===== config.mk =====
export PLATFORM = ihp-sg13g2
export DESIGN_NAME = sdram_port_arbiter
export DESIGN_NICKNAME = d
export VERILOG_FILES = /design/src/rtl/sdram_arb_pkg.sv /design/src/rtl/sdram_port_arbiter_rr_pick.sv /design/src/rtl/sdram_port_arbiter.sv
export SDC_FILE = /design/constraint.sdc
export NUM_CORES = 1
export LEC_CHECK = 0
export ABC_AREA = 1
export ABC_CLOCK_PERIOD_IN_PS = 1250
export BUFFER_PORTS_ARGS = -buffer_cell sg13g2_buf_4
export CAP_MARGIN = 40
export CORE_MARGIN = 35
export CORE_UTILIZATION = 39
export CTS_BUF_LIST = sg13g2_buf_16
export DETAILED_ROUTE_END_ITERATION = 7
export HOLD_SLACK_MARGIN = 0.06
export PLACE_DENSITY = 0.78
export SETUP_SLACK_MARGIN = 0.02
export SLEW_MARGIN = 20
export SYNTH_ARGS = -nofsm -noshare
export SYNTH_HDL_FRONTEND = slang
export SYNTH_SLANG_ARGS = --single-unit

===== constraint.sdc =====
create_clock -name clkSDRAMcontrol -period 1.25 [get_ports clkSDRAMcontrol]
set_clock_uncertainty 0.05 [all_clocks]
set_input_delay 0.1875 -clock clkSDRAMcontrol [delete_from_list [all_inputs] [get_ports clkSDRAMcontrol]]
set_output_delay 0.1875 -clock clkSDRAMcontrol [all_outputs]
set_load 0.01 [all_outputs]

===== src/rtl/sdram_arb_pkg.sv =====
// Shared constants for the SDRAM command-port arbiter: FSM encoding, default widths
// and the index-wrap helper. Optional feature macro: SDRAM_ARB_PRIO0_EN.
package sdram_arb_pkg;

   localparam logic [1:0] ST_IDLE  = 2'd0;
   localparam logic [1:0] ST_ISSUE = 2'd1;
   localparam logic [1:0] ST_WAIT  = 2'd2;
   localparam logic [1:0] ST_ACK   = 2'd3;

   localparam int DEF_AW   = 26;
   localparam int DEF_DW   = 16;
   localparam int TO_CNT_W = 8;
   localparam int GID_W    = 3;

   // (base + off) mod n; wraps on the requester count, not on the index width
   function automatic logic [GID_W-1:0] wrap_add(input logic [GID_W-1:0] base,
                                                  input int off, input int n);
      int s;
      s = int'(base) + off;
      return GID_W'(s % n);
   endfunction

endpackage


===== src/rtl/sdram_port_arbiter_rr_pick.sv =====
// Rotate-priority encoder: first set request bit searching upward from last+1,
// wrapping modulo NUM_REQ.
module rr_pick
   import sdram_arb_pkg::*;
#(
   parameter int NUM_REQ = 3
)
(
   input  logic [NUM_REQ-1:0] i_req,
   input  logic [GID_W-1:0]   i_last,
   output logic [GID_W-1:0]   o_idx,
   output logic               o_found
);

   logic [7:0]       w_req_pad;
   logic [GID_W-1:0] w_cand;

   assign w_req_pad = 8'(i_req);

   always_comb begin
      o_idx   = '0;
      o_found = 1'b0;
      w_cand  = '0;
      for (int i = 1; i <= NUM_REQ; i++) begin
         w_cand = wrap_add(i_last, i, NUM_REQ);
         if (!o_found && w_req_pad[w_cand]) begin
            o_found = 1'b1;
            o_idx   = w_cand;
         end
      end
   end

endmodule


===== src/rtl/sdram_port_arbiter.sv =====
// Round-robin arbiter sharing one SDRAM controller command port among NUM_REQ requesters.
// Define SDRAM_ARB_PRIO0_EN to give requester 0 fixed highest priority.
module sdram_port_arbiter
   import sdram_arb_pkg::*;
#(
   parameter int NUM_REQ     = 3,
   parameter int AW          = DEF_AW,
   parameter int DW          = DEF_DW,
   parameter int TIMEOUT_CYC = 255
)
(
   input  logic                  clkSDRAMcontrol,
   input  logic                  resetn,
   input  logic [NUM_REQ-1:0]    req_valid,
   input  logic [NUM_REQ-1:0]    req_we,
   input  logic [NUM_REQ*AW-1:0] req_addr,
   input  logic [NUM_REQ*DW-1:0] req_wdata,
   input  logic [NUM_REQ*2-1:0]  req_mask,
   output logic [NUM_REQ-1:0]    req_ack,
   output logic [DW-1:0]         req_rdata,
   output logic                  req_err,
   output logic                  ctl_valid,
   input  logic                  ctl_accept,
   output logic                  ctl_we,
   output logic [AW-1:0]         ctl_addr,
   output logic [DW-1:0]         ctl_wdata,
   output logic [1:0]            ctl_mask,
   input  logic                  ctl_done,
   input  logic [DW-1:0]         ctl_rdata,
   output logic [2:0]            grant_id,
   output logic [1:0]            o_dbg_state
);

   // Handshake: the command is transferred on a cycle where ctl_valid && ctl_accept;
   // ctl_valid and all ctl_* fields are held stable from assertion until that cycle.

   localparam logic [TO_CNT_W-1:0] TO_LAST = TO_CNT_W'(TIMEOUT_CYC - 1);

   logic [1:0]          r_state;
   logic [GID_W-1:0]    r_last;
   logic [GID_W-1:0]    r_grant;
   logic [TO_CNT_W-1:0] r_cnt;
   logic                r_ctl_valid;
   logic                r_ctl_we;
   logic [AW-1:0]       r_ctl_addr;
   logic [DW-1:0]       r_ctl_wdata;
   logic [1:0]          r_ctl_mask;
   logic [NUM_REQ-1:0]  r_ack;
   logic                r_err;
   logic [DW-1:0]       r_rdata;

   logic [1:0]          w_state_nxt;
   logic [NUM_REQ-1:0]  w_rr_req;
   logic [GID_W-1:0]    w_rr_idx;
   logic                w_rr_found;
   logic [GID_W-1:0]    w_pick_idx;
   logic                w_pick_found;
   logic                w_pick_upd;
   logic                w_sel_we;
   logic [AW-1:0]       w_sel_addr;
   logic [DW-1:0]       w_sel_wdata;
   logic [1:0]          w_sel_mask;
   logic                w_grant_start;
   logic                w_accepted;
   logic                w_enter_ack;
   logic                w_enter_err;
   logic                w_timeout;
   logic [NUM_REQ-1:0]  w_grant_onehot;

   rr_pick #(.NUM_REQ(NUM_REQ)) u_rr_pick (
      .i_req   (w_rr_req),
      .i_last  (r_last),
      .o_idx   (w_rr_idx),
      .o_found (w_rr_found)
   );

`ifdef SDRAM_ARB_PRIO0_EN
   // Requester 0 bypasses the rotation and leaves the pointer alone when it wins
   assign w_rr_req = {req_valid[NUM_REQ-1:1], 1'b0};

   always_comb begin
      if (req_valid[0]) begin
         w_pick_idx   = '0;
         w_pick_found = 1'b1;
         w_pick_upd   = 1'b0;
      end else begin
         w_pick_idx   = w_rr_idx;
         w_pick_found = w_rr_found;
         w_pick_upd   = w_rr_found;
      end
   end
`else
   assign w_rr_req     = req_valid;
   assign w_pick_idx   = w_rr_idx;
   assign w_pick_found = w_rr_found;
   assign w_pick_upd   = w_rr_found;
`endif

   always_comb begin
      w_sel_we    = 1'b0;
      w_sel_addr  = '0;
      w_sel_wdata = '0;
      w_sel_mask  = '0;
      for (int i = 0; i < NUM_REQ; i++) begin
         if (w_pick_idx == GID_W'(i)) begin
            w_sel_we    = req_we[i];
            w_sel_addr  = req_addr[i*AW +: AW];
            w_sel_wdata = req_wdata[i*DW +: DW];
            w_sel_mask  = req_mask[i*2 +: 2];
         end
      end
   end

   assign w_grant_onehot = NUM_REQ'(1) << r_grant;
   assign w_timeout      = (r_cnt == TO_LAST);
   assign w_grant_start  = (r_state == ST_IDLE) && w_pick_found;
   assign w_accepted     = (r_state == ST_ISSUE) && ctl_accept;

   always_comb begin
      w_state_nxt = r_state;
      w_enter_ack = 1'b0;
      w_enter_err = 1'b0;
      case (r_state)
         ST_IDLE: begin
            if (w_pick_found) w_state_nxt = ST_ISSUE;
         end
         ST_ISSUE: begin
            if (ctl_accept) begin
               if (ctl_done) begin
                  w_state_nxt = ST_ACK;
                  w_enter_ack = 1'b1;
               end else begin
                  w_state_nxt = ST_WAIT;
               end
            end
         end
         ST_WAIT: begin
            if (ctl_done) begin
               w_state_nxt = ST_ACK;
               w_enter_ack = 1'b1;
            end else if (w_timeout) begin
               w_state_nxt = ST_ACK;
               w_enter_ack = 1'b1;
               w_enter_err = 1'b1;
            end
         end
         ST_ACK: begin
            w_state_nxt = ST_IDLE;
         end
         default: begin
            w_state_nxt = ST_IDLE;
         end
      endcase
   end

   always_ff @(posedge clkSDRAMcontrol or negedge resetn) begin
      if (!resetn) begin
         r_state <= ST_IDLE;
      end else begin
         r_state <= w_state_nxt;
      end
   end

   always_ff @(posedge clkSDRAMcontrol or negedge resetn) begin
      if (!resetn) begin
         r_ctl_we    <= 1'b0;
         r_ctl_addr  <= '0;
         r_ctl_wdata <= '0;
         r_ctl_mask  <= '0;
         r_grant     <= '0;
         r_last      <= GID_W'(NUM_REQ - 1);
      end else if (w_grant_start) begin
         r_ctl_we    <= w_sel_we;
         r_ctl_addr  <= w_sel_addr;
         r_ctl_wdata <= w_sel_wdata;
         r_ctl_mask  <= w_sel_mask;
         r_grant     <= w_pick_idx;
         if (w_pick_upd) r_last <= w_pick_idx;
      end
   end

   always_ff @(posedge clkSDRAMcontrol or negedge resetn) begin
      if (!resetn) begin
         r_ctl_valid <= 1'b0;
      end else if (w_grant_start) begin
         r_ctl_valid <= 1'b1;
      end else if (w_accepted) begin
         r_ctl_valid <= 1'b0;
      end
   end

   // Counts WAIT cycles; WAIT lasts at most TIMEOUT_CYC cycles before the error abort
   always_ff @(posedge clkSDRAMcontrol or negedge resetn) begin
      if (!resetn) begin
         r_cnt <= '0;
      end else if (w_accepted) begin
         r_cnt <= '0;
      end else if (r_state == ST_WAIT) begin
         r_cnt <= r_cnt + TO_CNT_W'(1);
      end
   end

   always_ff @(posedge clkSDRAMcontrol or negedge resetn) begin
      if (!resetn) begin
         r_ack   <= '0;
         r_err   <= 1'b0;
         r_rdata <= '0;
      end else begin
         r_ack <= w_enter_ack ? w_grant_onehot : '0;
         r_err <= w_enter_err;
         if (w_enter_ack && !w_enter_err && !r_ctl_we) r_rdata <= ctl_rdata;
      end
   end

   assign req_ack     = r_ack;
   assign req_err     = r_err;
   assign req_rdata   = r_rdata;
   assign ctl_valid   = r_ctl_valid;
   assign ctl_we      = r_ctl_we;
   assign ctl_addr    = r_ctl_addr;
   assign ctl_wdata   = r_ctl_wdata;
   assign ctl_mask    = r_ctl_mask;
   assign grant_id    = r_grant;
   assign o_dbg_state = r_state;

endmodule


==> reports/qor.yml, run 1 <==
yosys.cell_types.count: 25
cp_max_fo: 8
synthCells: 557
grt_max_degree: 17
tap_cells: 0
crit_required_ns: 1.30
antenna_found_initial: 0
stdcell_count: 899
reg2reg_slack_ns: -0.19
setup_viol: 46
cp.arrival_ns: 1.49
cts_num_sinks: 79
switchingPower_w: 0.00439
regToRegStartpoint: "r_last[1]"
power.density_nw_per_um2: 1150
syn2layout_area_growth_pct: 65.8
path_buf_inv: 4
die_area_um2: 46700
drv_fanout: 1
dp_hpwl_um: 24000
synthTopCellsByCount: "154 x nand2_1, 79 x dfrbpq_1, 65 x nor2b_1"
yosys_warnings: 1
ioPinCount: 229
gp_congestion: 0.606
portBuffers: 227
multi_input_area_um2: 4010
period_share: 1.15
wire_per_inst_um: 31.7
hp-start: "ctl_rdata[5]"
seqCellArea_um2: 3880
grt_use_total: 0.0786
path_clk_slew_ns: 0.02
cp.depth: 14
failed_checks: "max-fanout violations, negative setup slack"
synth-seq-area-share: 0.464
synth.most_common_cell: "nand2_1"
drc: 0
synth.top_cells.by_area: "dfrbpq_1 46%, nand2_1 13%, nor2b_1 7.1%, nand3_1 5.7%, nand2b_1 4.9%"
crit_slowest_cell: "dfrbpq_2"
holdPathEnd: "req_rdata[5]"
num-nets-final: 1058
worst_pin_slew_ns: 0.222
worstReg2RegEnd: "ctl_addr[2]"
synth_top_area_cell: "dfrbpq_1"
combPwrFrac: 0.489
fmax_mhz: 694
setup_slack_ns: -0.190
cts_tree: "built"
status: "complete, but fails checks"
worst_setup_path_start_kind: "flop"
hold_path.class: "in2reg"
fin_crit_ns: 1.44
p_int_w: 0.0115
crit_type: "reg2reg"
metal3_length_um: 12500
syn_area_um2: 8340
p_clk_frac: 0.174
grt_pass1_wl_um: 40300
place_inst: 855
synthFlopType: "dfrbpq_1"
overflow: 0
ir_drop_uv: 43900
fillers: 958
finalMaxSlewViolations: 0
clk_latency_ns: 0.21
ys_ff_latch: 79
vias: 4785
switching_share: 0.276
slew_headroom: 0.911
reg2reg_depth: 14
cts_buffers: 17
wl_metal4_um: 588
rsz0062_at_grt: "yes"
layout-drive-gt1-share: 0.447
synth_area_per_cell_um2: 15.0
cts_max_level: 4
die_w_um: 216
hold_viol: 0
endpoint_kind: "flop"
root_buffer: "buf_16"
fin_tns_setup_ns: -6.82
total_power_w: 0.0159
critPathTopFamily: "simple AND/OR/NAND/NOR gates"
synth_top_area_frac: 0.464
row_count: 37
p_leak_nw: 559
via_per_inst: 5.32
core_area_um2: 20400
hold_depth: 2
die_y_um: 216
clockBufferDepth: 2
max-cap-violations: 0
dr.pass1.iters: 4
wl_metal2_um: 15400
drt-initial-drc-count: 299
worstPathCellList: "buf_1, nor2_2, nand2_2, nand2_2, nor2_2, nand3_1, nand3_1, buf_2, buf_16, buf_16, nand2_2, nand3_1, nor2b_1, nor2b_1"
start_util: 0.409
ant_nets: 0
grt_pass1_vias: 5049
antenna_cells: 0
syn_nets: 715
p_seq_frac: 0.337
max_stage_delay_ns: 0.21
wl_um: 28500
[timing repair]
| action | in CTS | in global routing |
|---|---|---|
| resized for setup | 57 | 42 |
| setup buffers | 14 | 11 |
| pin swaps | 6 | 9 |
| hold endpoints to repair | 1 | 0 |
| endpoints found under the setup margin | 64 | 66 |
| hold buffers | 1 | 0 |
[worst max-delay path by stage]
stage	startpoint	end	slack [ns]
3_3_place_gp	r_last[0]	ctl_addr[10]	-0.19
3_5_place_dp	r_last[0]	ctl_addr[1]	-0.30
2_1_floorplan	r_last[0]	ctl_addr[12]	0.02
6_report	r_last[1]	ctl_addr[2]	-0.19
5_1_grt	r_last[1]	ctl_addr[17]	-0.31
4_1_cts	r_last[0]	ctl_addr[11]	-0.17
[layer usage]
metal / global-route usage / share of wire / vias up
Metal2: 0.196 / 0.54 / 2181
Metal5: 0 / 0 / -
Metal3: 0.125 / 0.44 / 107
Metal4: 0 / 0.021 / 0
Metal1: - / - / 2497
[per-stage QoR]
step / util / instance area, um2 / setup slack [ns] / hold slack (ns)
after floorplan: - / 8340 / 0.0228 / 0.205
after global placement: 0.601 / 12300 / -0.191 / 0.241
after detailed placement: 0.602 / 12300 / -0.297 / 0.256
after CTS: 0.662 / 13500 / -0.165 / 0.0928
after global routing: 0.677 / 13800 / -0.307 / 0.0956
final: 0.677 / 13800 / -0.190 / 0.119
[layout by cell type (no fill, tap or decap), drive strengths merged]
cell type,count
inv,27
nand2b,45
tielo,1
nand3b,2
buf,371
nor2,26
a22oi,2
nand2,158
nor4,1
o21ai,10
nand3,52
a21oi,3
nor2b,95
dlygate4sd3,1
nor3,6
dfrbpq,79
a21o,3
nand4,1
mux2,16
[area by class of cell]
type / instances / area share
repair buffers: 355 / 0.361
multi-input cells: 420 / 0.290
clock inverters: 1 / 0.000394
flip-flops and latches: 79 / 0.281
inverters: 26 / 0.0118
clock buffers: 17 / 0.0558
tie cells: 1 / 0.000525
[power by group through the flow]
stage	logic (W)	clock network (W)	registers, W
floorplan	0.00352	0	0.00545
global placement	0.00648	0	0.00534
detailed placement	0.00665	0	0.00538
CTS	0.00735	0.00281	0.00537
global route	0.00838	0.00290	0.00547
finish	0.00779	0.00277	0.00537
[logic make-up (layout without fill, tap and decap cells)]
group | Yosys count | in the layout | synth area share
and+or+nand+nor | 386 | 386 | 0.399
DFF | 79 | 79 | 0.464
other | 1 | 1 | 0.000871
muxes | 16 | 16 | 0.0348
AOI/OAI and AO/OA | 18 | 18 | 0.0213
buffers and inverters | 57 | 399 | 0.0801
[registers in the layout, indices dropped and copies added, names as in the netlist, 2 cells and up]
signal       count
ctl_addr        26
ctl_mask         2
ctl_wdata       16
o_dbg_state      2
r_cnt            8
r_last           2
req_ack          3
req_rdata       16
No activity file was read; power rests on OpenSTA's default activity.
==> inputs of run 2 (changes only) <==
--- a/config.mk
+++ b/config.mk
@@ -11,10 +11,10 @@
 export CAP_MARGIN = 40
 export CORE_MARGIN = 35
 export CORE_UTILIZATION = 39
-export CTS_BUF_LIST = sg13g2_buf_16
+export CTS_BUF_LIST = sg13g2_buf_4 sg13g2_buf_8
 export DETAILED_ROUTE_END_ITERATION = 7
 export HOLD_SLACK_MARGIN = 0.06
-export PLACE_DENSITY = 0.78
+export PLACE_DENSITY = 0.72
 export SETUP_SLACK_MARGIN = 0.02
 export SLEW_MARGIN = 20
 export SYNTH_ARGS = -nofsm -noshare
==> reports/qor.yml, run 2 (synthesis results as in run 1) <==
antenna_cells: 0  # unchanged
crit_type: "reg2reg"
failed_checks: "max-fanout violations, negative setup slack"
core_area_um2: 20400  # unchanged
drt-initial-drc-count: 263  # -12%
tap_cells: 0  # unchanged
setup_slack_ns: -0.219  # -0.0289 ns
wl_um: 27400  # -4.0%
hold_viol: 0  # unchanged
max-cap-violations: 0  # unchanged
crit_required_ns: 1.32  # +0.02 ns
largest_reg_flops: 26  # unchanged
dr.pass1.iters: 4  # unchanged
cts_buffers: 17  # unchanged
slew_headroom: 0.912  # +0.00113
overflow: 0  # unchanged
wl_metal2_um: 14700  # -4.4%
worst_pin_slew_ns: 0.220  # -0.00284 ns
worstPathCellList: "inv_4, nand2_2, nand2_2, nor2_2, nor2_2, nand3_1, nand3_1, buf_4, nor2_2, buf_4, buf_8, nand2_1, nor2b_2, nor2b_2"
grt_pass1_vias: 4936  # -2.2%
hold_path.class: "in2reg"
wire_per_inst_um: 30.7  # -3.3%
drv_fanout: 1  # unchanged
path_clk_slew_ns: 0.03  # about the same
crit_top_cell: "nor2_2"
final_cell_mix: "237 x buf_4, 132 x nand2_1, 74 x dfrbpq_1, 66 x buf_1, 63 x nor2b_1"
worstReg2RegEnd: "ctl_wdata[11]"
dp_hpwl_um: 23300  # -2.9%
die_y_um: 216  # unchanged
grt_pass1_wl_um: 38800  # -3.7%
cts_num_sinks: 79  # unchanged
fin_crit_ns: 1.47  # +0.0289 ns
vias: 4641  # -3.0%
syn2layout_area_growth_pct: 57.5
ir_drop_uv: 17800  # -59%
worst_setup_path_start_kind: "flop"
ioPinCount: 229  # unchanged
start_util: 0.409  # unchanged
metal3_length_um: 12100  # -3.4%
fmax_mhz: 681  # -2.0%
regToRegStartpoint: "r_last[0]"
reg2reg_slack_ns: -0.22  # -0.03 ns
rsz0062_at_grt: "yes"
endpoint_kind: "flop"
hp-start: "ctl_rdata[12]"
die_area_um2: 46700  # unchanged
setup_viol: 64  # +39%
wl_metal4_um: 535  # -9.0%
clk_latency_ns: 0.23  # +0.02 ns
antenna_found_initial: 0  # unchanged
num-nets-final: 1052  # -0.57%
reg2reg_depth: 14  # unchanged
cp.arrival_ns: 1.53  # +0.04 ns
cts_tree: "built"
fin_util: 0.643  # -0.0340
critPathTopFamily: "simple AND/OR/NAND/NOR gates"
crit_slowest_cell: "dfrbpq_2"
row_count: 37  # unchanged
finalMaxSlewViolations: 0  # unchanged
grt_max_degree: 17  # unchanged
total_power_w: 0.0140  # -12%
via_per_inst: 5.20  # -2.4%
fin_tns_setup_ns: -8.59  # -1.76 ns
clockBufferDepth: 2  # unchanged
max_stage_delay_ns: 0.24  # +0.03 ns
grt_use_total: 0.0755  # -0.00318
period_share: 1.18  # +0.0231
final_common_cell: "buf_4"
status: "complete, but fails checks"
root_buffer: "buf_8"
portBuffers: 227  # unchanged
layout-drive-gt1-share: 0.429  # -0.0183
holdPathEnd: "req_rdata[12]"
hold_depth: 2  # unchanged
cp_max_fo: 8  # unchanged
cts_max_level: 4  # unchanged
ant_nets: 0  # unchanged
path_buf_inv: 4  # unchanged
gp_congestion: 0.616  # +1.6%
die_w_um: 216  # unchanged
drc: 0  # unchanged
p_leak_nw: 578  # +3.4%
power.density_nw_per_um2: 1070  # -7.4%
## run 2: repair_timing
| item | 4_1_cts | 5_1_grt |
|---|---|---|
| hold buffers | 0 | 1 |
| endpoints found under the setup margin | 64 | 70 |
| cloned | 0 | 0 |
| gates resized for setup | 40 | 35 |
| hold endpoints to repair | 0 | 1 |
| setup buffers | 23 | 10 |
| pin swaps | 3 | 4 |
## run 2: area by class of cell
class,count,area (um2)
repair buffers,349,4750
fillers,1045,7280
tie cells,1,7.26
flip-flops and latches,79,3880
clock inverters,1,5.44
inverters,26,160
clock buffers,17,401
multi-input cells,420,3930
## run 2: worst max path at each step
stage               from             to  depth (start not counted)
4_1_cts        r_last[0]  ctl_wdata[11]                         14
3_3_place_gp   r_last[0]   ctl_addr[25]                         12
5_1_grt        r_last[0]   ctl_addr[24]                         14
6_report       r_last[0]  ctl_wdata[11]                         14
2_1_floorplan  r_last[0]   ctl_addr[12]                         14
3_5_place_dp   r_last[0]  ctl_wdata[14]                         13
## run 2: report_power, final
part	internal [W]	switching [W]	total, W
combinational	0.00407	0.00293	0.00700
clock	0.000991	0.000674	0.00166
sequential	0.00494	0.000412	0.00535
total	0.00999	0.00402	0.0140
## run 2: metal layers
layer / GRT usage / part of all wire
Metal2: 0.184 / 0.54
Metal3: 0.123 / 0.44
Metal5: 0 / 0.00095
Metal4: 0.000815 / 0.020
## run 2: metrics by stage
step	worst slack [ns]	hold slack, ns	cells	area [um2]
after detailed placement	-0.298	0.246	845	12100
after CTS	-0.159	0.0613	886	12800
after global routing	-0.303	0.0791	893	13100
after global placement	-0.187	0.237	845	12100
final	-0.219	0.101	893	13100
after floorplan	0.0228	0.205	557	8340
==> inputs of run 3 (changes only) <==
--- a/config.mk
+++ b/config.mk
@@ -9,6 +9,7 @@
 export ABC_CLOCK_PERIOD_IN_PS = 1250
 export BUFFER_PORTS_ARGS = -buffer_cell sg13g2_buf_4
 export CAP_MARGIN = 40
+export CORE_ASPECT_RATIO = 0.8
 export CORE_MARGIN = 35
 export CORE_UTILIZATION = 39
 export CTS_BUF_LIST = sg13g2_buf_4 sg13g2_buf_8
==> reports/qor.yml, run 3 (synthesis results as in run 1) <==
critPathTopFamily: "simple AND/OR/NAND/NOR gates"
grt_pass1_wl_um: 39000  # +0.45%
grt_pass1_vias: 4971  # +0.71%
cts_max_level: 4  # unchanged
cp.arrival_ns: 1.49  # -0.04 ns
path_buf_inv: 4  # unchanged
status: "complete, but fails checks"
endpoint_kind: "flop"
antenna_cells: 0  # unchanged
slew_headroom: 0.906  # -0.00654
root_buffer: "buf_8"
drv_fanout: 1  # unchanged
worst_pin_slew_ns: 0.236  # +0.0164 ns
worstPathCellList: "inv_4, nand2_2, nand2_2, nor2_2, nor2_2, nand3_1, nand3_1, buf_4, nor2_2, buf_4, buf_8, nand2_1, nor2b_2, nor2b_2"
crit_top_cell: "nor2_2"
cts_buffers: 17  # unchanged
failed_checks: "max-fanout violations, negative setup slack"
seqCellArea_um2: 3880  # about the same
wl_metal4_um: 445  # -17%
dpl_worst_slack_ns: -0.266  # +0.0318 ns
p_leak_nw: 580  # +0.42%
ant_nets: 0  # unchanged
layout-drive-gt1-share: 0.441  # +0.0124
fin_crit_ns: 1.42  # -0.0463 ns
vias: 4693  # +1.1%
worst_setup_path_start_kind: "flop"
fin_util: 0.643  # about the same
final_common_cell: "buf_4"
via_per_inst: 5.30  # +1.9%
multi_input_area_um2: 3950  # +0.65%
ir_drop_uv: 17300  # -2.8%
dp_hpwl_um: 23500  # +0.72%
max-cap-violations: 0  # unchanged
drc: 0  # unchanged
wire_per_inst_um: 31.0  # +1.3%
dr.pass1.iters: 4  # unchanged
fmax_mhz: 703  # +3.3%
max_stage_delay_ns: 0.23  # about the same
rsz0062_at_grt: "yes"
metal3_length_um: 13300  # +10%
path_clk_slew_ns: 0.03  # about the same
final_cell_mix: "241 x buf_4, 123 x nand2_1, 73 x dfrbpq_1, 62 x buf_1, 58 x nor2b_1"
clk_latency_ns: 0.23  # about the same
wl_metal2_um: 13700  # -6.7%
largest_reg_flops: 26  # unchanged
hold_path.class: "in2reg"
finalMaxSlewViolations: 0  # unchanged
power.density_nw_per_um2: 1080  # +1.1%
gp_congestion: 0.616  # about the same
setup_slack_ns: -0.173  # +0.0463 ns
place_inst: 853  # +0.95%
ioPinCount: 229  # unchanged
syn2layout_area_growth_pct: 57.1
overflow: 0  # unchanged
total_power_w: 0.0141  # +0.84%
crit_type: "reg2reg"
drt-initial-drc-count: 346  # +32%
antenna_found_initial: 0  # unchanged
die_w_um: 233  # +8.0%
die_area_um2: 46900  # +0.27%
core_area_um2: 20400  # -0.25%
cp_max_fo: 8  # unchanged
setup_viol: 62  # -3.1%
row_count: 33  # -11%
fillers: 1015  # -2.9%
cts_tree: "built"
cts_num_sinks: 79  # unchanged
stdcell_count: 886  # -0.78%
period_share: 1.14  # -0.0370
portBuffers: 227  # unchanged
crit_required_ns: 1.31  # about the same
fin_tns_setup_ns: -6.96  # +1.63 ns
grt_use_total: 0.0764  # +0.000928
wl_um: 27500  # +0.47%
crit_slowest_cell: "dfrbpq_2"
tap_cells: 0  # unchanged
die_y_um: 201  # -7.1%
start_util: 0.410  # +0.00102
clockBufferDepth: 2  # unchanged
grt_max_degree: 17  # unchanged
num-nets-final: 1045  # -0.67%
hold_viol: 0  # unchanged
-- run 3: path summary, 6_finish.rpt --
check / start / to / slack [ns] / cells past startpoint
max: r_last[0] / ctl_addr[12] / -0.17 / 14
min: ctl_rdata[3] / req_rdata[3] / 0.10 / 2
max reg2reg: r_last[0] / ctl_addr[12] / -0.17 / 14
min reg2reg: r_cnt[6] / r_cnt[6] / 0.26 / 2
max in group asynchronous: resetn / req_ack[1] / 0.62 / 3
min in group asynchronous: resetn / ctl_addr[5] / 0.25 / 2
-- run 3: cell type report --
cell class / count / share of cell area
tie cells: 1 / 0.000554
flip-flops and latches: 79 / 0.296
multi-input cells: 420 / 0.302
inverters: 26 / 0.0119
repair buffers: 342 / 0.358
clock inverters: 1 / 0.000416
clock buffers: 17 / 0.0306
-- run 3: through the flow --
stage	hold WS, ns	instance area (um2)
finish	0.101	13100
global route	0.0781	13100
CTS	0.0888	13000
detailed placement	0.238	12200
global placement	0.224	12200
floorplan	0.205	8340
-- run 3: power by group --
group          internal (W)  switching (W)
registers           0.00494       0.000401
logic               0.00419        0.00294
clock network      0.000991       0.000672
total                0.0101        0.00401
-- run 3: repair_timing --
action / CTS / global route
gates resized for setup: 58 / 22
setup endpoints to repair: 64 / 70
setup buffers: 8 / 6
hold endpoints to repair: 1 / 0
pin swaps: 6 / 4
hold buffers: 1 / 0
-- run 3: per-layer routing --
layer,track usage,part of all wire,vias up
Metal1,-,-,2469
Metal2,0.171,0.50,2141
Metal5,0,0,-
Metal3,0.137,0.49,83
Metal4,0.00130,0.016,0
